This design was run with modified .lib files in place of the original ASAP7 PDK's. Gate delays, capacitances and power were changed (see the excerpt below), so these are not the results of the original ASAP7. The PDK's .lef, .gds and wire RC files are unchanged.

===== src/rtl/uart_tx_arbiter_pkg.sv =====
`default_nettype none
// ============================================================================
// Module   : uart_tx_arbiter_pkg
// Brief    : Shared types and defaults for the UART transmit arbiter.
// Revision : 1.0
// ============================================================================
package uart_tx_arbiter_pkg;

    localparam int DEF_N_REQ        = 4;
    localparam int DEF_BUSY_TIMEOUT = 15;

    typedef enum logic [2:0] {
        ST_IDLE      = 3'd0,
        ST_LOAD      = 3'd1,
        ST_START     = 3'd2,
        ST_WAIT_BUSY = 3'd3,
        ST_WAIT_DONE = 3'd4
    } state_t;

    // Index of the set bit in a one-hot vector of up to eight bits.
    function automatic int onehot_to_idx(input logic [7:0] oh);
        int idx;
        idx = 0;
        for (int i = 0; i < 8; i++) begin
            if (oh[i]) begin
                idx = i;
            end
        end
        return idx;
    endfunction

endpackage : uart_tx_arbiter_pkg
`default_nettype wire


===== src/rtl/uart_tx_arbiter_rr_pick.sv =====
`default_nettype none
// ============================================================================
// Module   : rr_pick
// Brief    : Combinational round-robin picker; first request after last owner.
// Revision : 1.0
// ============================================================================
module rr_pick #(
    parameter int N_REQ = 4,
    parameter int IDX_W = 2
) (
    input  logic [N_REQ-1:0] req_i,
    input  logic [IDX_W-1:0] last_owner_i,
    output logic [N_REQ-1:0] grant_o
);

    logic [IDX_W:0] idx;
    logic           found;

    always_comb begin
        grant_o = '0;
        found   = 1'b0;
        idx     = '0;
        for (int off = 1; off <= N_REQ; off++) begin
            idx = {1'b0, last_owner_i} + (IDX_W+1)'(off);
            if (idx >= (IDX_W+1)'(N_REQ)) begin
                idx = idx - (IDX_W+1)'(N_REQ);
            end
            if (!found && req_i[idx[IDX_W-1:0]]) begin
                grant_o[idx[IDX_W-1:0]] = 1'b1;
                found                   = 1'b1;
            end
        end
    end

endmodule : rr_pick
`default_nettype wire


===== src/rtl/uart_tx_arbiter.sv =====
`default_nettype none
// ============================================================================
// Module   : uart_tx_arbiter
// Brief    : Round-robin, message-locked arbiter feeding one UART transmitter.
// Revision : 1.0
// ============================================================================
module uart_tx_arbiter
    import uart_tx_arbiter_pkg::*;
#(
    parameter int N_REQ        = DEF_N_REQ,
    parameter int BUSY_TIMEOUT = DEF_BUSY_TIMEOUT
) (
    input  logic               clk,
    input  logic               rst_n,
    input  logic [N_REQ-1:0]   req_valid,
    input  logic [8*N_REQ-1:0] req_data,
    input  logic [N_REQ-1:0]   req_last,
    output logic [N_REQ-1:0]   req_ready,
    output logic [N_REQ-1:0]   grant,
    output logic               uart_start,
    output logic [7:0]         uart_data,
    input  logic               uart_busy,
    output logic               err_timeout
);

    localparam int IDX_W = (N_REQ > 1) ? $clog2(N_REQ) : 1;
    localparam int CNT_W = $clog2(BUSY_TIMEOUT + 1);

    state_t             state_q, state_d;
    logic [N_REQ-1:0]   grant_q, grant_d;
    logic [IDX_W-1:0]   last_owner_q, last_owner_d;
    logic [7:0]         data_q, data_d;
    logic               last_q, last_d;
    logic [CNT_W-1:0]   cnt_q, cnt_d;
    logic               err_q, err_d;

    logic [N_REQ-1:0]   pick;
    logic [7:0]         grant8;
    logic [IDX_W-1:0]   owner_idx;
    logic               owner_valid;
    logic               owner_last;
    logic [7:0]         owner_data;
    logic [CNT_W-1:0]   cnt_inc;

    rr_pick #(
        .N_REQ (N_REQ),
        .IDX_W (IDX_W)
    ) u_rr_pick (
        .req_i        (req_valid),
        .last_owner_i (last_owner_q),
        .grant_o      (pick)
    );

    always_comb begin
        grant8               = '0;
        grant8[N_REQ-1:0]    = grant_q;
        owner_idx            = IDX_W'(onehot_to_idx(grant8));
        owner_valid          = |(req_valid & grant_q);
        owner_data           = '0;
        owner_last           = 1'b0;
        for (int i = 0; i < N_REQ; i++) begin
            if (grant_q[i]) begin
                owner_data = req_data[8*i +: 8];
                owner_last = req_last[i];
            end
        end
        cnt_inc = cnt_q + CNT_W'(1);
    end

    always_comb begin
        state_d      = state_q;
        grant_d      = grant_q;
        last_owner_d = last_owner_q;
        data_d       = data_q;
        last_d       = last_q;
        cnt_d        = cnt_q;
        err_d        = err_q;
        req_ready    = '0;
        uart_start   = 1'b0;

        case (state_q)
            ST_IDLE: begin
                if (|req_valid) begin
                    grant_d = pick;
                    state_d = ST_LOAD;
                end
            end
            ST_LOAD: begin
                // Only the locked owner is offered ready; others wait for release.
                req_ready = grant_q;
                if (owner_valid) begin
                    data_d  = owner_data;
                    last_d  = owner_last;
                    state_d = ST_START;
                end
            end
            ST_START: begin
                uart_start = 1'b1;
                cnt_d      = '0;
                state_d    = ST_WAIT_BUSY;
            end
            ST_WAIT_BUSY: begin
                if (uart_busy) begin
                    state_d = ST_WAIT_DONE;
                end else begin
                    cnt_d = cnt_inc;
                    if (cnt_inc == CNT_W'(BUSY_TIMEOUT)) begin
                        err_d        = 1'b1;
                        grant_d      = '0;
                        last_owner_d = owner_idx;
                        state_d      = ST_IDLE;
                    end
                end
            end
            ST_WAIT_DONE: begin
                if (!uart_busy) begin
                    if (last_q) begin
                        last_owner_d = owner_idx;
                        grant_d      = '0;
                        state_d      = ST_IDLE;
                    end else begin
                        state_d = ST_LOAD;
                    end
                end
            end
            default: begin
                state_d = ST_IDLE;
                grant_d = '0;
            end
        endcase
    end

    always_ff @(posedge clk or negedge rst_n) begin
        if (!rst_n) begin
            state_q      <= ST_IDLE;
            grant_q      <= '0;
            last_owner_q <= IDX_W'(N_REQ - 1);
            data_q       <= '0;
            last_q       <= 1'b0;
            cnt_q        <= '0;
            err_q        <= 1'b0;
        end else begin
            state_q      <= state_d;
            grant_q      <= grant_d;
            last_owner_q <= last_owner_d;
            data_q       <= data_d;
            last_q       <= last_d;
            cnt_q        <= cnt_d;
            err_q        <= err_d;
        end
    end

    assign grant       = grant_q;
    assign uart_data   = data_q;
    assign err_timeout = err_q;

endmodule : uart_tx_arbiter
`default_nettype wire


===== config.mk =====
export PLATFORM = asap7
export DESIGN_NAME = uart_tx_arbiter
export DESIGN_NICKNAME = d
export VERILOG_FILES = /design/src/rtl/uart_tx_arbiter_pkg.sv /design/src/rtl/uart_tx_arbiter_rr_pick.sv /design/src/rtl/uart_tx_arbiter.sv
export SDC_FILE = /design/constraint.sdc
export NUM_CORES = 1
export LEC_CHECK = 0
export ABC_AREA = 1
export BC_NLDM_LIB_FILES = /design/modified/asap7sc7p5t_AO_RVT_FF_nldm_211120.lib /design/modified/asap7sc7p5t_INVBUF_RVT_FF_nldm_220122.lib /design/modified/asap7sc7p5t_OA_RVT_FF_nldm_211120.lib /design/modified/asap7sc7p5t_SIMPLE_RVT_FF_nldm_211120.lib /design/modified/asap7sc7p5t_SEQ_RVT_FF_nldm_220123.lib
export BUFFER_PORTS_ARGS = -buffer_cell BUFx3_ASAP7_75t_R
export CORE_MARGIN = 3
export CORE_UTILIZATION = 43
export CORNER = BC
export DETAILED_ROUTE_END_ITERATION = 16
export PLACE_DENSITY = 0.7
export SYNTH_ARGS = -nofsm -noshare
export SYNTH_HDL_FRONTEND = slang
export SYNTH_SLANG_ARGS = --single-unit
export TNS_END_PERCENT = 5

===== constraint.sdc =====
# times in ps, capacitances in fF
create_clock -name clk -period 100 [get_ports clk]
set_input_delay 30 -clock clk [delete_from_list [all_inputs] [get_ports clk]]
set_output_delay 30 -clock clk [all_outputs]
set_load 1 [all_outputs]

===== asap7_excerpts/config.mk =====
# Some lines of asap7/config.mk
# A value set with ?= is a default, which the design's own settings replace.
export DONT_USE_CELLS          = *x1p*_ASAP7* *xp*_ASAP7*
export DONT_USE_CELLS          += SDF* ICG*
export IO_PLACER_H             ?= M4
export IO_PLACER_V             ?= M5
export MIN_ROUTING_LAYER       ?= M2
export MIN_CLK_ROUTING_LAYER   ?= M4
export MAX_ROUTING_LAYER       ?= M7

===== asap7_excerpts/tech.lef =====
# Some lines of asap7/lef/asap7_tech_1x_201209.lef
LAYER M1
  TYPE ROUTING ;
  DIRECTION VERTICAL ;
  PITCH 0.036 ;
  WIDTH 0.018 ;
END M1
LAYER M2
  TYPE ROUTING ;
  DIRECTION HORIZONTAL ;
  WIDTH 0.018 ;
  PITCH 0.045 0.036 ;
END M2
LAYER M3
  TYPE ROUTING ;
  DIRECTION VERTICAL ;
  PITCH 0.036 ;
  WIDTH 0.018 ;
END M3
LAYER M4
  TYPE ROUTING ;
  DIRECTION HORIZONTAL ;
  PITCH 0.048 ;
  WIDTH 0.024 ;
END M4
LAYER M5
  TYPE ROUTING ;
  DIRECTION VERTICAL ;
  PITCH 0.048 ;
  WIDTH 0.024 ;
END M5
LAYER M6
  TYPE ROUTING ;
  DIRECTION HORIZONTAL ;
  PITCH 0.064 ;
  WIDTH 0.032 ;
END M6
LAYER M7
  TYPE ROUTING ;
  DIRECTION VERTICAL ;
  PITCH 0.064 ;
  WIDTH 0.032 ;
  TYPE ROUTING ;
  DIRECTION VERTICAL ;
END M7
# Some lines of asap7/lef/asap7sc7p5t_28_R_1x_220121a.lef
SITE asap7sc7p5t
  CLASS CORE ;
  SIZE 0.054 BY 0.270 ;
END asap7sc7p5t

===== asap7_excerpts/setRC.tcl =====
# Some lines of asap7/setRC.tcl
# kohm/um and fF/um, for estimates until the routed wires are extracted.
set_layer_rc -layer M2 -resistance 4.62311E-02 -capacitance 1.84542E-01
set_layer_rc -layer M3 -resistance 3.63251E-02 -capacitance 1.53955E-01
set_layer_rc -layer M4 -resistance 2.03083E-02 -capacitance 1.89434E-01
set_layer_rc -layer M5 -resistance 1.93005E-02 -capacitance 1.71593E-01
set_layer_rc -layer M6 -resistance 1.18619E-02 -capacitance 1.76146E-01
set_layer_rc -layer M7 -resistance 1.25311E-02 -capacitance 1.47030E-01
set_wire_rc -signal -resistance 3.23151E-02 -capacitance 1.73323E-01
set_wire_rc -clock -resistance 5.13971E-02 -capacitance 1.44549E-01

===== asap7_excerpts/modified/cells.lib =====
/* modified .lib (not the original values) */
/* Excerpt of the modified library that the flow read. It holds, for a selection of cell families,
   the type with the most total area after synthesis of run 1. Some cells of the worst setup path
   after synthesis of run 1 are included. Some of that path's arcs have their delay table, with only
   the index points near the path's slews and loads. Further tables are examples, with their first
   few index points only. All files have the units and conditions of the first. Other cells,
   attributes and tables are omitted. */
/* /design/modified/asap7sc7p5t_AO_RVT_FF_nldm_211120.lib (modified) */
library (asap7sc7p5t_AO_RVT_FF_nldm_211120) {
  delay_model : table_lookup;
  capacitive_load_unit (1,ff);
  leakage_power_unit : "1pW";
  time_unit : "1ps";
  voltage_unit : "1V";
  nom_voltage : 0.77;
  lu_table_template (delay_template_7x7_x1) {
    variable_1 : input_net_transition;
    variable_2 : total_output_net_capacitance;
  }
  power_lut_template (power_template_7x7_x1) {
    variable_1 : input_transition_time;
    variable_2 : total_output_net_capacitance;
  }
  cell (AO31x2_ASAP7_75t_R) {
    area : 0.23328;
    pin (Y) {
      direction : output;
      function : "(A1 * A2 * A3) + (B)";
      timing () {
        related_pin : "A3";
        timing_sense : positive_unate;
        timing_type : combinational;
        cell_fall (delay_template_7x7_x1) {
          index_1 ("5, 10");
          index_2 ("1.44, 2.88, 5.76");
          values ( \
            "8.67239, 9.97119, 12.1835", \
            "9.38034, 10.6742, 12.8907" \
          );
        }
      }
    }
    pin (A1) {
      direction : input;
      capacitance : 1.37264;
    }
    pin (A2) {
      direction : input;
      capacitance : 1.28501;
    }
    pin (A3) {
      direction : input;
      capacitance : 1.27384;
    }
    pin (B) {
      direction : input;
      capacitance : 1.10553;
    }
  }
  cell (AOI21x1_ASAP7_75t_R) {
    area : 0.11664;
    leakage_power () {
      value : 58.9786;
    }
    pin (Y) {
      direction : output;
      function : "(!A1 * !B) + (!A2 * !B)";
      internal_power () {
        related_pin : "B";
        when : "(!A1 * !A2)";
        rise_power (power_template_7x7_x1) {
          index_1 ("5, 10");
          index_2 ("0.36, 0.72");
          values ( \
            "0.380016, 0.385611", \
            "0.373621, 0.376725" \
          );
        }
      }
    }
    pin (A1) {
      direction : input;
      capacitance : 1.37617;
    }
    pin (A2) {
      direction : input;
      capacitance : 1.20964;
    }
    pin (B) {
      direction : input;
      capacitance : 1.3782;
    }
  }
}
/* /design/modified/asap7sc7p5t_INVBUF_RVT_FF_nldm_220122.lib (modified) */
library (asap7sc7p5t_INVBUF_RVT_FF_nldm_211120) {
  lu_table_template (delay_template_7x7_x1) {
    variable_1 : input_net_transition;
    variable_2 : total_output_net_capacitance;
  }
  cell (BUFx12f_ASAP7_75t_R) {
    area : 0.26244;
    pin (Y) {
      direction : output;
      function : "A";
      timing () {
        related_pin : "A";
        timing_sense : positive_unate;
        timing_type : combinational;
        cell_fall (delay_template_7x7_x1) {
          index_1 ("20, 40");
          index_2 ("11.52, 23.04");
          values ( \
            "11.5484, 13.3799", \
            "14.3073, 16.1995" \
          );
        }
      }
    }
    pin (A) {
      direction : input;
      capacitance : 2.6798;
    }
  }
  cell (BUFx2_ASAP7_75t_R) {
    area : 0.0729;
    leakage_power () {
      value : 96.5462;
    }
    pin (Y) {
      direction : output;
      function : "A";
    }
    pin (A) {
      direction : input;
      capacitance : 0.594353;
    }
  }
  cell (INVx1_ASAP7_75t_R) {
    area : 0.04374;
    leakage_power () {
      value : 29.0284;
    }
    pin (Y) {
      direction : output;
      function : "!A";
    }
    pin (A) {
      direction : input;
      capacitance : 0.629019;
    }
  }
  cell (INVx2_ASAP7_75t_R) {
    area : 0.05832;
    pin (Y) {
      direction : output;
      function : "!A";
      timing () {
        related_pin : "A";
        timing_sense : negative_unate;
        timing_type : combinational;
        cell_fall (delay_template_7x7_x1) {
          index_1 ("5, 10");
          index_2 ("1.44, 2.88");
          values ( \
            "2.59507, 3.59856", \
            "3.24156, 4.46615" \
          );
        }
      }
    }
    pin (A) {
      direction : input;
      capacitance : 1.21481;
    }
  }
}
/* /design/modified/asap7sc7p5t_OA_RVT_FF_nldm_211120.lib (modified) */
library (asap7sc7p5t_OA_RVT_FF_nldm_211120) {
  lu_table_template (delay_template_7x7_x1) {
    variable_1 : input_net_transition;
    variable_2 : total_output_net_capacitance;
  }
  cell (OA21x2_ASAP7_75t_R) {
    area : 0.10206;
    leakage_power () {
      value : 129.048;
    }
    pin (Y) {
      direction : output;
      function : "(A1 * B) + (A2 * B)";
      timing () {
        related_pin : "A1";
        timing_sense : positive_unate;
        timing_type : combinational;
        cell_rise (delay_template_7x7_x1) {
          index_1 ("5, 10, 20");
          index_2 ("1.44, 2.88, 5.76");
          values ( \
            "15.4645, 17.9666, 22.2526", \
            "16.9095, 19.4122, 23.6948", \
            "19.68, 22.1569, 26.4308" \
          );
        }
      }
    }
    pin (A1) {
      direction : input;
      capacitance : 0.624541;
    }
    pin (A2) {
      direction : input;
      capacitance : 0.654975;
    }
    pin (B) {
      direction : input;
      capacitance : 0.642684;
    }
  }
}
/* /design/modified/asap7sc7p5t_SIMPLE_RVT_FF_nldm_211120.lib (modified) */
library (asap7sc7p5t_SIMPLE_RVT_FF_nldm_250407) {
  lu_table_template (delay_template_7x7) {
    variable_1 : input_net_transition;
    variable_2 : total_output_net_capacitance;
  }
  power_lut_template (power_template_7x7) {
    variable_1 : input_transition_time;
    variable_2 : total_output_net_capacitance;
  }
  cell (AND2x2_ASAP7_75t_R) {
    area : 0.08748;
    cell_leakage_power : 112.409;
    leakage_power () {
      value : 112.409;
    }
    pin (Y) {
      direction : output;
      function : "(A * B)";
      internal_power () {
        related_pin : "B";
        rise_power (power_template_7x7) {
          index_1 ("5, 10");
          index_2 ("1.44, 2.88");
          values ( \
            "0.467754, 0.483374", \
            "0.460681, 0.474334" \
          );
        }
      }
    }
    pin (A) {
      direction : input;
      capacitance : 0.463732;
    }
    pin (B) {
      direction : input;
      capacitance : 0.473149;
    }
  }
  cell (AND2x4_ASAP7_75t_R) {
    area : 0.1458;
    pin (Y) {
      direction : output;
      function : "(A * B)";
      timing () {
        related_pin : "A";
        timing_sense : positive_unate;
        timing_type : combinational;
        cell_rise (delay_template_7x7) {
          index_1 ("5, 10");
          index_2 ("2.88, 5.76, 11.52");
          values ( \
            "8.77864, 10.3277, 13.0015", \
            "9.38296, 10.9323, 13.6074" \
          );
        }
      }
    }
    pin (A) {
      direction : input;
      capacitance : 0.925198;
    }
    pin (B) {
      direction : input;
      capacitance : 0.891586;
    }
  }
  cell (NAND2x2_ASAP7_75t_R) {
    area : 0.1458;
    cell_leakage_power : 119.759;
    leakage_power () {
      value : 119.759;
    }
    pin (Y) {
      direction : output;
      function : "(!A) + (!B)";
      timing () {
        related_pin : "B";
        timing_sense : negative_unate;
        timing_type : combinational;
        cell_rise (delay_template_7x7) {
          index_1 ("5, 10");
          index_2 ("1.44, 2.88");
          values ( \
            "4.63006, 6.16302", \
            "5.78377, 7.33059" \
          );
        }
      }
    }
    pin (A) {
      direction : input;
      capacitance : 1.93116;
    }
    pin (B) {
      direction : input;
      capacitance : 2.04402;
    }
  }
  cell (NOR2x1_ASAP7_75t_R) {
    area : 0.08748;
    cell_leakage_power : 52.7538;
    leakage_power () {
      value : 52.7538;
    }
    pin (Y) {
      direction : output;
      function : "(!A * !B)";
      timing () {
        related_pin : "A";
        timing_sense : negative_unate;
        timing_type : combinational;
        cell_rise (delay_template_7x7) {
          index_1 ("5, 10");
          index_2 ("0.72, 1.44, 2.88");
          values ( \
            "6.6585, 8.51233, 12.1382", \
            "7.85451, 9.76751, 13.4115" \
          );
        }
      }
    }
    pin (A) {
      direction : input;
      capacitance : 1.10033;
    }
    pin (B) {
      direction : input;
      capacitance : 1.11523;
    }
  }
  cell (OR4x1_ASAP7_75t_R) {
    area : 0.10206;
    cell_leakage_power : 97.6548;
    leakage_power () {
      value : 97.6548;
    }
    pin (Y) {
      direction : output;
      function : "(A) + (B) + (C) + (D)";
      timing () {
        related_pin : "A";
        timing_sense : positive_unate;
        timing_type : combinational;
        cell_fall (delay_template_7x7) {
          index_1 ("5, 10");
          index_2 ("0.72, 1.44, 2.88");
          values ( \
            "12.1519, 13.7618, 16.399", \
            "12.7395, 14.3516, 16.9829" \
          );
        }
      }
    }
    pin (A) {
      direction : input;
      capacitance : 0.525544;
    }
    pin (B) {
      direction : input;
      capacitance : 0.490916;
    }
    pin (C) {
      direction : input;
      capacitance : 0.489867;
    }
    pin (D) {
      direction : input;
      capacitance : 0.504354;
    }
  }
  cell (TIEHIx1_ASAP7_75t_R) {
    area : 0.04374;
    cell_leakage_power : 0.614041;
    leakage_power () {
      value : 0.614041;
    }
    pin (H) {
      direction : output;
      function : "1";
    }
  }
  cell (XNOR2x1_ASAP7_75t_R) {
    area : 0.17496;
    cell_leakage_power : 109.125;
    leakage_power () {
      value : 109.125;
    }
    pin (Y) {
      direction : output;
      function : "(A * B) + (!A * !B)";
      timing () {
        related_pin : "A";
        timing_sense : non_unate;
        timing_type : combinational;
        cell_rise (delay_template_7x7) {
          index_1 ("5, 10, 20");
          index_2 ("0.72, 1.44, 2.88");
          values ( \
            "4.1515, 5.2608, 7.39245", \
            "5.02967, 6.11806, 8.24796", \
            "6.41626, 7.76552, 10.0414" \
          );
        }
      }
    }
    pin (A) {
      direction : input;
      capacitance : 1.59716;
    }
    pin (B) {
      direction : input;
      capacitance : 1.61428;
    }
  }
}
/* /design/modified/asap7sc7p5t_SEQ_RVT_FF_nldm_220123.lib (modified) */
library (asap7sc7p5t_SEQ_RVT_FF_nldm_220123) {
  lu_table_template (delay_template_7x7) {
    variable_1 : input_net_transition;
    variable_2 : total_output_net_capacitance;
  }
  power_lut_template (passive_power_template_7x1) {
    variable_1 : input_transition_time;
  }
  cell (DFFASRHQNx1_ASAP7_75t_R) {
    area : 0.37908;
    leakage_power () {
      value : 183.044;
    }
    pin (QN) {
      direction : output;
      function : "IQN";
      timing () {
        related_pin : "CLK";
        timing_sense : non_unate;
        timing_type : rising_edge;
        cell_fall (delay_template_7x7) {
          index_1 ("5, 10, 20");
          index_2 ("2.88, 5.76");
          values ( \
            "31.7945, 38.3451", \
            "32.8403, 39.3889", \
            "34.7474, 41.2964" \
          );
        }
      }
    }
    pin (CLK) {
      direction : input;
      capacitance : 0.452837;
      internal_power () {
        when : "(!D * !RESETN * !SETN * !QN)";
        rise_power (passive_power_template_7x1) {
          index_1 ("5, 10");
          values ( \
            "0.30774, 0.303287" \
          );
        }
      }
    }
    pin (D) {
      direction : input;
      capacitance : 0.561086;
    }
    pin (RESETN) {
      direction : input;
      capacitance : 0.722618;
    }
    pin (SETN) {
      direction : input;
      capacitance : 1.04801;
    }
    ff (IQN,IQNN) {
      clear : "!SETN";
      clocked_on : "CLK";
      next_state : "!D";
      preset : "!RESETN";
    }
  }
}

# results with the modified .lib
== After elaboration in Yosys (flattened, before gate mapping) ==
Cells that the tools add are included.

* Register bits after elaboration: 23
* Bits of input ports: 43
* Output and inout port bits: 18
* Word-level logic and storage cells: 128

* $add $sub $neg: 9
* $lt $le $gt $ge: 12
* Equality and inequality tests: 12
* Multiplexer cells: 60
* Bitwise gates (word level): 6
* Reduce and logical (&&, ||, !) cells: 22

{| class="wikitable"
|+ Operators by type and width
! cell !! number
|-
| 2-to-1 mux 4 bit || 11
|-
| 2-to-1 mux 8 bit || 4
|-
| 2-to-1 mux 2 bit || 10
|-
| 2-to-1 mux 1 bit || 18
|-
| one-hot mux 4 bit (4 select lines) || 1
|-
| 2-to-1 mux 3 bit || 5
|-
| one-hot mux 3 bit (5 select lines) || 1
|-
| greater-or-equal comparator 3 bit, second input constant || 4
|-
| < comparator 2 x 3 -> 1 bit, second input constant || 4
|-
| != test 2 bit, second input constant || 6
|-
| bitwise OR 4 bit || 3
|-
| binary-select mux 1 bit (select 2 bit) || 4
|-
| demux 1 bit (select 2 bit) || 4
|-
| greater-or-equal comparator 2 x 1 -> 1 bit, second input constant || 4
|-
| one-hot mux 4 bit (2 select lines) || 1
|-
| OR reduction 4 bit || 2
|-
| subtractor 2 x 1 -> 2 bit, second input constant || 4
|-
| logical AND 1 bit || 7
|-
| adder 2 x 2 -> 3 bit, second input constant || 2
|-
| == test 3 x 2 -> 1 bit, second input constant || 2
|-
| AND reduction 6 bit || 1
|-
| AND reduction 5 bit || 1
|-
| adder 4 x 1 -> 4 bit, second input constant || 1
|-
| bitwise AND 4 bit || 1
|-
| other kinds (15) || 20
|}

== Depth between registers and ports, before layout ==
Gate-level depths: netlist of run 1.

* Word-level depth: 17
* Gate-level depth with buffers: 10
* Depth with buffers taken out: 10

== Cells and area by module ==
Synthesis of run 1 repeated with hierarchy kept, for this count alone.

* Cell total of the unflattened synthesis: 271
* Area, all modules: 34.132 um^2

{| class="wikitable"
|+ Modules (own cells, without submodules)
! module !! times used !! cells an instance !! area an instance (um^2) !! sequential area each (um^2)
|-
| uart_tx_arbiter || 1 || 206 || 26.958 || 8.719
|-
| rr_pick || 1 || 65 || 7.173 || 0.000
|}

== Worst setup path after synthesis of run 1 ==
OpenSTA, ideal clock, no wires.

* Path type: register -> register
* Start point: register last_owner_q[0]
* End point: register grant_q[3], in the netlist grant[3]
* Library setup time: 9.9 ps
* Arrival time: 100.1 ps
* Required time: 90.1 ps
* Slack: -10.0 ps
* Cell stages (with the launch flop): 9
* Buffers on the path: 1
* Period minus slack after synthesis: 110.0 ps
* Cell sequence: DFFASRHQNx1 -> BUFx12f -> NAND2x2 -> AND2x2 -> AND2x4 -> INVx2 -> OR4x1 -> AO31x2 -> NAND2x2

* Cells in the longest elaborated chain, start to end: 17
* Elaborated cells between the ends (all ways): 62
* Those cells by class: add/sub (8); order compare (12); mux (29); bitwise (3); reduce/logical (10)

{| class="wikitable"
|+ RTL lines
! what !! line !! RTL
|-
| start: declaration || uart_tx_arbiter.sv:31 || <nowiki>logic [IDX_W-1:0] last_owner_q, last_owner_d;</nowiki>
|-
| start signal: assignment || uart_tx_arbiter.sv:137 || <nowiki>last_owner_q <= IDX_W'(N_REQ - 1);</nowiki>
|-
| start signal: assignment || uart_tx_arbiter.sv:145 || <nowiki>last_owner_q <= last_owner_d;</nowiki>
|-
| branches (longest 14 deep; another with adder 2 x 1 -> 3 bit) || n/a ||
|-
| 2-to-1 mux 4 bit (*) || uart_tx_arbiter_rr_pick.sv:28 || <nowiki>if (!found && req_i[idx[IDX_W-1:0]]) begin</nowiki>
|-
| 2-to-1 mux 4 bit (*) || uart_tx_arbiter.sv:83 || <nowiki>if (|req_valid) begin</nowiki>
|-
| one-hot mux 4 bit (4 select lines) (*) || uart_tx_arbiter.sv:81 || <nowiki>case (state_q)</nowiki>
|-
| end signal: assignment || uart_tx_arbiter.sv:144 || <nowiki>grant_q <= grant_d;</nowiki>
|-
| end: declaration || uart_tx_arbiter.sv:30 || <nowiki>logic [N_REQ-1:0] grant_q, grant_d;</nowiki>
|}

Mark *: on every way between the ends. The select of a mux whose other input is x is not followed.
A chain may end at the register's enable or synchronous reset.

== Worst setup path after layout of run 1 ==
* Start point: register state_q[0]
* End point: output port req_ready[1]

* Cells in the longest elaborated chain, start to end: 2

{| class="wikitable"
|+ RTL lines
! what !! line !! RTL
|-
| start: declaration || uart_tx_arbiter.sv:29 || <nowiki>state_t state_q, state_d;</nowiki>
|-
| start signal: assignment || uart_tx_arbiter.sv:143 || <nowiki>state_q <= state_d;</nowiki>
|-
| == test 3 x 1 -> 1 bit || uart_tx_arbiter.sv:81 ||
|-
| 2-to-1 mux 4 bit || uart_tx_arbiter.sv:81 ||
|-
| end: declaration || uart_tx_arbiter.sv:18 || <nowiki>output logic [N_REQ-1:0] req_ready,</nowiki>
|}

No other way between the ends.

== The excerpt's cells in the synthesized netlist of run 1 ==
{| class="wikitable"
|+ Instances and area
! cell !! number !! area (um^2)
|-
| DFFASRHQNx1 || 23 || 8.719
|-
| AND2x2 || 30 || 2.624
|-
| AOI21x1 || 16 || 1.866
|-
| NAND2x2 || 11 || 1.604
|-
| AO31x2 || 6 || 1.400
|-
| INVx1 || 31 || 1.356
|-
| OR4x1 || 12 || 1.225
|-
| INVx2 || 16 || 0.933
|-
| NOR2x1 || 7 || 0.612
|-
| AND2x4 || 3 || 0.437
|-
| BUFx2 || 6 || 0.437
|-
| OA21x2 || 3 || 0.306
|-
| BUFx12f || 1 || 0.262
|-
| XNOR2x1 || 1 || 0.175
|-
| TIEHIx1 || 1 || 0.044
|-
| other types (18) || 74 || 8.281
|-
| all cells || 241 || 30.283
|}

== Worst setup path after synthesis of run 1, arc by arc ==
OpenSTA, ideal clock, no wires.

* Path type: register -> register
* Launch clock arrival: 0.0 ps

{| class="wikitable"
|+ Arc by arc
! cell !! arc !! transitions !! input transition (ps) !! load capacitance (fF) !! cell delay (ps) !! output arrival (ps)
|-
| DFFASRHQNx1 || CLK->QN || rise->fall || 0.0 || 4.85 || 35.2 || 35.2
|-
| BUFx12f || A->Y || fall->fall || 24.6 || 11.56 || 12.2 || 47.4
|-
| NAND2x2 || A->Y || fall->rise || 6.1 || 1.16 || 5.6 || 53.0
|-
| AND2x2 || B->Y || rise->rise || 6.4 || 0.93 || 8.7 || 61.7
|-
| AND2x4 || A->Y || rise->rise || 4.3 || 3.15 || 8.8 || 70.6
|-
| INVx2 || A->Y || rise->fall || 5.4 || 2.10 || 3.1 || 73.7
|-
| OR4x1 || A->Y || fall->fall || 3.8 || 1.27 || 13.2 || 86.9
|-
| AO31x2 || A3->Y || fall->fall || 7.2 || 2.04 || 9.5 || 96.5
|-
| NAND2x2 || B->Y || fall->rise || 4.8 || 0.56 || 3.7 || 100.1
|}

* Arrival time: 100.1 ps
* Required time: 90.1 ps
* Slack: -10.0 ps

# results with the modified .lib
==> run_results.csv, run 1 <==
group,metric,value,unit
run_status,outcome,"finished, violations left",
run_status,violations,"negative setup slack",
sta,rsz0062_at_grt,"true",
clock_tree,clk_latency,23,ps
critical_path,worst_ep_required_time,70,ps
power_and_ir_drop,peakVddDrop,0.0171,V
route,vias_per_cell,5.92,
route,first_pass_iters,3,
route,post_drt_wl_per_cell,1.83,µm
clock_tree,cts-root-buf,"BUFx2",
clock_tree,cts_made_buffers,3,
yosys,synth_area_per_cell,0.126,µm²
yosys,ys_seq_area_frac,0.288,
placed_design,dp_hpwl,657,µm
sta,setup_slack,-28.6,ps
layout,layout_commonest_cell,"BUFx3",
layout,fin_util,0.639,
route,dr_wl_m3,347,µm
power_and_ir_drop,seqPwrFrac,0.203,
yosys,synthCells,241,
power_and_ir_drop,total_leakage_power,0.0285,µW
clock_tree,cts_num_sinks,23,
sta,finalClockSkew,2.87,ps
clock_tree,ctsHtreeMaxLevel,1,
route,ant_nets,0,
power_and_ir_drop,p_total,3120,µW
global_route,grt_max_degree,24,
floorplan,core_area,67.4,µm²
sta,worstMarginPinSlew,38.7,ps
critical_path,critPathKind,"flop to output pin",
clock_tree,cts_tree,"built",
layout,drive_above_1_share,0.517,
placed_design,place_ws,-11.0,ps
sta,max_freq,7780,MHz
layout,area_growth,42.0,%
sta,finalSetupTns,-339,ps
layout,final_nets,404,
floorplan,pin_count,61,
placed_design,place_congestion,0.567,
power_and_ir_drop,p_switching,1390,µW
route,drt_iter0_drc,45,
clock_tree,clkTransAtPathRegs,18,ps
clock_tree,cts.path.max_buffers,2,
critical_path,start_kind,"flop",
global_route,first_global_vias,2485,
route,drt-m2-wl,271,µm
yosys,synth.cell_area,30.3,µm²
critical_path,worst-path-max-fanout,8,
floorplan,die_h,14.4,µm
global_route,grt_use_total,0.0450,
yosys,yosysUniqueCellTypes,33,
yosys,ys_seq_elements,23,
layout,mostFrequentLayoutCells,"BUFx3, INVx1, AND2x2",
run,maxCapViolCount,0,
power_and_ir_drop,intPower,1720,µW
power_and_ir_drop,p_comb_frac,0.746,
sta,post-route-min-period,129,ps
floorplan,die_w,14.4,µm
global_route,grt_pass1_wl,1.21,mm
yosys,ys.warnings.count,1,
power_and_ir_drop,switching_share,0.447,
layout,n_antenna_cell,0,
route,routed_wl,770,µm
sta,finalSetupViolCount,19,
floorplan,dieArea,207,µm²
floorplan,initial_core_util,0.450,
route,wl_m4,53,µm
floorplan,rows,30,
placed_design,io_buffer_count,60,
worst_hold_path,hp-class,"input pin to asynchronous set/reset pin",
power_and_ir_drop,clock_power_share,0.052,
sta,final-hold-violation-count,0,
critical_path,cp.arrival,99,ps
route,drc,0,
power_and_ir_drop,power_density,72500,nW/µm²
sta,relSlewSlack,0.879,
sta,drv_slew,0,
route,vias,2487,
critical_path,endpoint_kind,"output pin",
global_route,grt_overflow,0,
sta,min_period_over_period,1.29,
-- power groups by stage --
stage / Combinational (µW) / Clock [µW] / Sequential [µW]
final: 2320 / 161 / 632
after detailed placement: 2210 / 0 / 641
after floorplan: 1630 / 0 / 643
after global routing: 2440 / 177 / 642
after CTS: 2320 / 166 / 632
after global placement: 2200 / 0 / 641
-- timing repair --
| item | CTS | global route |
|---|---|---|
| resized for setup | 18 | 5 |
| pin swaps | 5 | 5 |
| setup endpoints to repair | 20 | 30 |
| hold buffers | 0 | 0 |
| cloned | 0 | 0 |
| setup buffers | 4 | 1 |
-- registers in the layout (all words and copies together), names as in the netlist --
signal / flops
cnt_q: 4
err_timeout: 1
grant: 4
last_owner_q: 2
last_q: 1
state_q: 3
uart_data: 8
-- critical path: stages, from the launching register on --
cell and delay (ps):
DFFASRHQNx1 34, INVx2 5, AND3x4 12, BUFx6f 8
AND2x4 8, BUFx6f 6
-- final timing paths --
kind	from	endpoint	slack, ps	cells after the start
worst max-delay path	state_q[0]	req_ready[1]	-29	5
worst min-delay path	rst_n	uart_data[5]	6	1
worst max register to register	state_q[2]	grant[3]	-22	10
worst min register to register	uart_data[7]	uart_data[7]	25	1
max in group asynchronous	rst_n	last_owner_q[0]	72	1
min in group clk	req_data[6]	uart_data[6]	17	3
-- routing by layer --
layer	share of wire	global-route usage
M4	0.069	0.0133
M7	0	0
M5	0.13	0.0360
M3	0.45	0.0866
M6	0	0
M2	0.35	0.0850
-- logic make-up (layout without fill, tap and decap cells) --
kind of cell              after synthesis  after routing  share of synthesized area
buffers and inverters                  57            154                      0.110
xor gates and xnor gates                3              3                     0.0169
and+or+nand+nor                        99             99                      0.325
DFF                                    23             23                      0.288
other                                   1             23                    0.00144
AOI/OAI and AO/OA                      58             58                      0.259
-- area by class of cell --
cell class	count	area, µm²
clock buffer	4	0.365
inverter	48	2.41
tie	23	1.01
sequential	23	8.72
tap	60	1.75
fill	385	24.3
multi-input combinational	160	18.8
timing repair buffer	102	9.97
-- per-stage QoR --
stage,cells,hold slack (ps),area [µm²]
6_report,420,6.05,43.0
5_1_grt,420,5.65,43.0
4_1_cts,419,6.88,42.7
3_5_place_dp,411,25.1,41.0
3_3_place_gp,411,24.9,41.0
2_1_floorplan,263,12.5,31.2
-- cell usage after synthesis --
master        n  area share
XNOR2x2       1      0.0053
AO21x1       17       0.049
XOR2x1        1      0.0058
BUFx4f        1      0.0039
INVx2        16       0.031
AO221x1       1      0.0048
XNOR2x1       1      0.0058
NOR2x1        7       0.020
BUFx2         6       0.014
TIEHIx1       1      0.0014
AND2x2       30       0.087
AO22x1        3       0.013
BUFx6f        1      0.0048
OA21x2        3       0.010
DFFASRHQNx1  23        0.29
AOI221x1      9       0.061
OR2x2         1      0.0029
AND3x4        1      0.0067
BUFx12f       1      0.0087
AND3x1       13       0.038
OAI21x1       2      0.0077
OR4x1        12       0.040
NOR2x2        1      0.0048
AO31x2        6       0.046
AOI211x1      1      0.0058
AND4x1        1      0.0034
INVx3         1      0.0024
OR3x1         4       0.012
NAND2x1      15       0.043
AND2x4        3       0.014
NAND2x2      11       0.053
INVx1        31       0.045
AOI21x1      16       0.062
No activity file was read; power rests on OpenSTA's default activity.
==> run 2, diff against run 1 <==
- SKIP_CTS_REPAIR_TIMING: unset -> 1
# results with the modified .lib
==> run_results.csv, run 2 (synthesized netlist as in run 1, its figures left out) <==
group,metric,value,unit
run_status,outcome,"finished, violations left",
run_status,violations,"negative setup slack",
layout,mostFrequentLayoutCells,"BUFx3, INVx1, AND2x2",
sta,worstMarginPinSlew,39.0,ps
placed_design,place_inst,411,
floorplan,core_area,67.4,µm²
global_route,first_global_vias,2435,
placed_design,io_buffer_count,60,
route,drc,0,
layout,final_nets,403,
route,drt_iter0_drc,63,
power_and_ir_drop,p_total,3100,µW
route,routed_wl,775,µm
placed_design,place_congestion,0.567,
route,vias_per_cell,5.96,
critical_path,worst-path-max-fanout,5,
sta,setup_slack,-29.8,ps
floorplan,dieArea,207,µm²
layout,n_antenna_cell,0,
clock_tree,cts_tree,"built",
worst_hold_path,hp-class,"input pin to asynchronous set/reset pin",
floorplan,pin_count,61,
floorplan,die_h,14.4,µm
layout,final_cell_area,42.7,µm²
critical_path,cp.arrival,100,ps
critical_path,endpoint_kind,"output pin",
global_route,grt_max_degree,24,
floorplan,initial_core_util,0.450,
critical_path,r2r_cells,10,
layout,drive_above_1_share,0.513,
floorplan,rows,30,
route,post_drt_wl_per_cell,1.85,µm
layout,layoutNonFillerInstCount,419,
power_and_ir_drop,peakVddDrop,0.0175,V
global_route,grt_use_total,0.0438,
run,maxCapViolCount,0,
clock_tree,ctsHtreeMaxLevel,1,
sta,rsz0062_at_grt,"true",
power_and_ir_drop,total_leakage_power,0.0278,µW
clock_tree,clk_latency,23,ps
floorplan,die_w,14.4,µm
layout,largest_reg_flops,8,
sta,finalSetupViolCount,19,
clock_tree,cts.path.max_buffers,2,
sta,max_freq,7700,MHz
route,vias,2496,
global_route,grt_pass1_wl,1.18,mm
clock_tree,cts-root-buf,"BUFx2",
critical_path,worst_ep_required_time,70,ps
sta,finalClockSkew,2.76,ps
clock_tree,cts_made_buffers,3,
sta,holdWs,5.95,ps
placed_design,dp_hpwl,657,µm
sta,min_period_over_period,1.30,
sta,final-hold-violation-count,0,
global_route,grt_overflow,0,
layout,layout_commonest_cell,"BUFx3",
sta,relSlewSlack,0.878,
clock_tree,cts_num_sinks,23,
route,first_pass_iters,3,
power_and_ir_drop,power_density,72600,nW/µm²
sta,drv_slew,0,
placed_design,place_ws,-11.0,ps
placed_design,placed_area,41.0,µm²
sta,post-route-min-period,130,ps
clock_tree,clkTransAtPathRegs,19,ps
critical_path,critPathKind,"flop to output pin",
critical_path,start_kind,"flop",
layout,area_growth,40.9,%
route,ant_nets,0,
run 2: cell types whose count changed in the layout (fill, tap and decap cells not counted), sizes merged:
cell | before | now
BUF | 106 | 105
run 2: path summary, 6_finish.rpt:
| kind | from | endpoint | slack (ps) |
|---|---|---|---|
| max | state_q[2] | uart_start | -30 |
| min | rst_n | uart_data[5] | 6 |
| max reg2reg | state_q[2] | grant[3] | -19 |
| min reg2reg | uart_data[7] | uart_data[7] | 25 |
| max in group asynchronous | rst_n | last_owner_q[0] | 72 |
| min in group clk | req_data[6] | uart_data[6] | 17 |
run 2: final cells by class:
type | instances | area (µm²)
fill | 397 | 24.7
tap | 60 | 1.75
clock buffer | 4 | 0.365
tie | 23 | 1.01
timing repair buffer | 101 | 9.75
multi-input combinational | 160 | 18.7
sequential | 23 | 8.72
inverter | 48 | 2.41
run 2: metal layers:
layer | wire length, µm | GRT usage | up-vias
M1 | - | - | 1006
M2 | 270 | 0.0847 | 1319
M3 | 349 | 0.0819 | 115
M4 | 55 | 0.0124 | 56
M5 | 100 | 0.0364 | 0
M6 | 0 | 0 | 0
M7 | 0 | 0 | -
run 2: report_power, final:
| group | switching, µW | internal, µW | total [µW] |
|---|---|---|---|
| registers | 124 | 511 | 635 |
| logic | 1170 | 1140 | 2300 |
| clock network | 103 | 58.4 | 161 |
run 2: per-stage QoR:
step            util  TNS [ps]
2_1_floorplan      -     -71.1
3_3_place_gp   0.609     -97.5
3_5_place_dp   0.609     -97.0
4_1_cts        0.615      -287
5_1_grt        0.634      -400
6_report       0.634      -322
run 2: worst max-delay path: stages (launching register included):
cell and delay [ps]:
DFFASRHQNx1 37, BUFx3 10, AND3x2 14, BUFx3 8
BUFx3 7
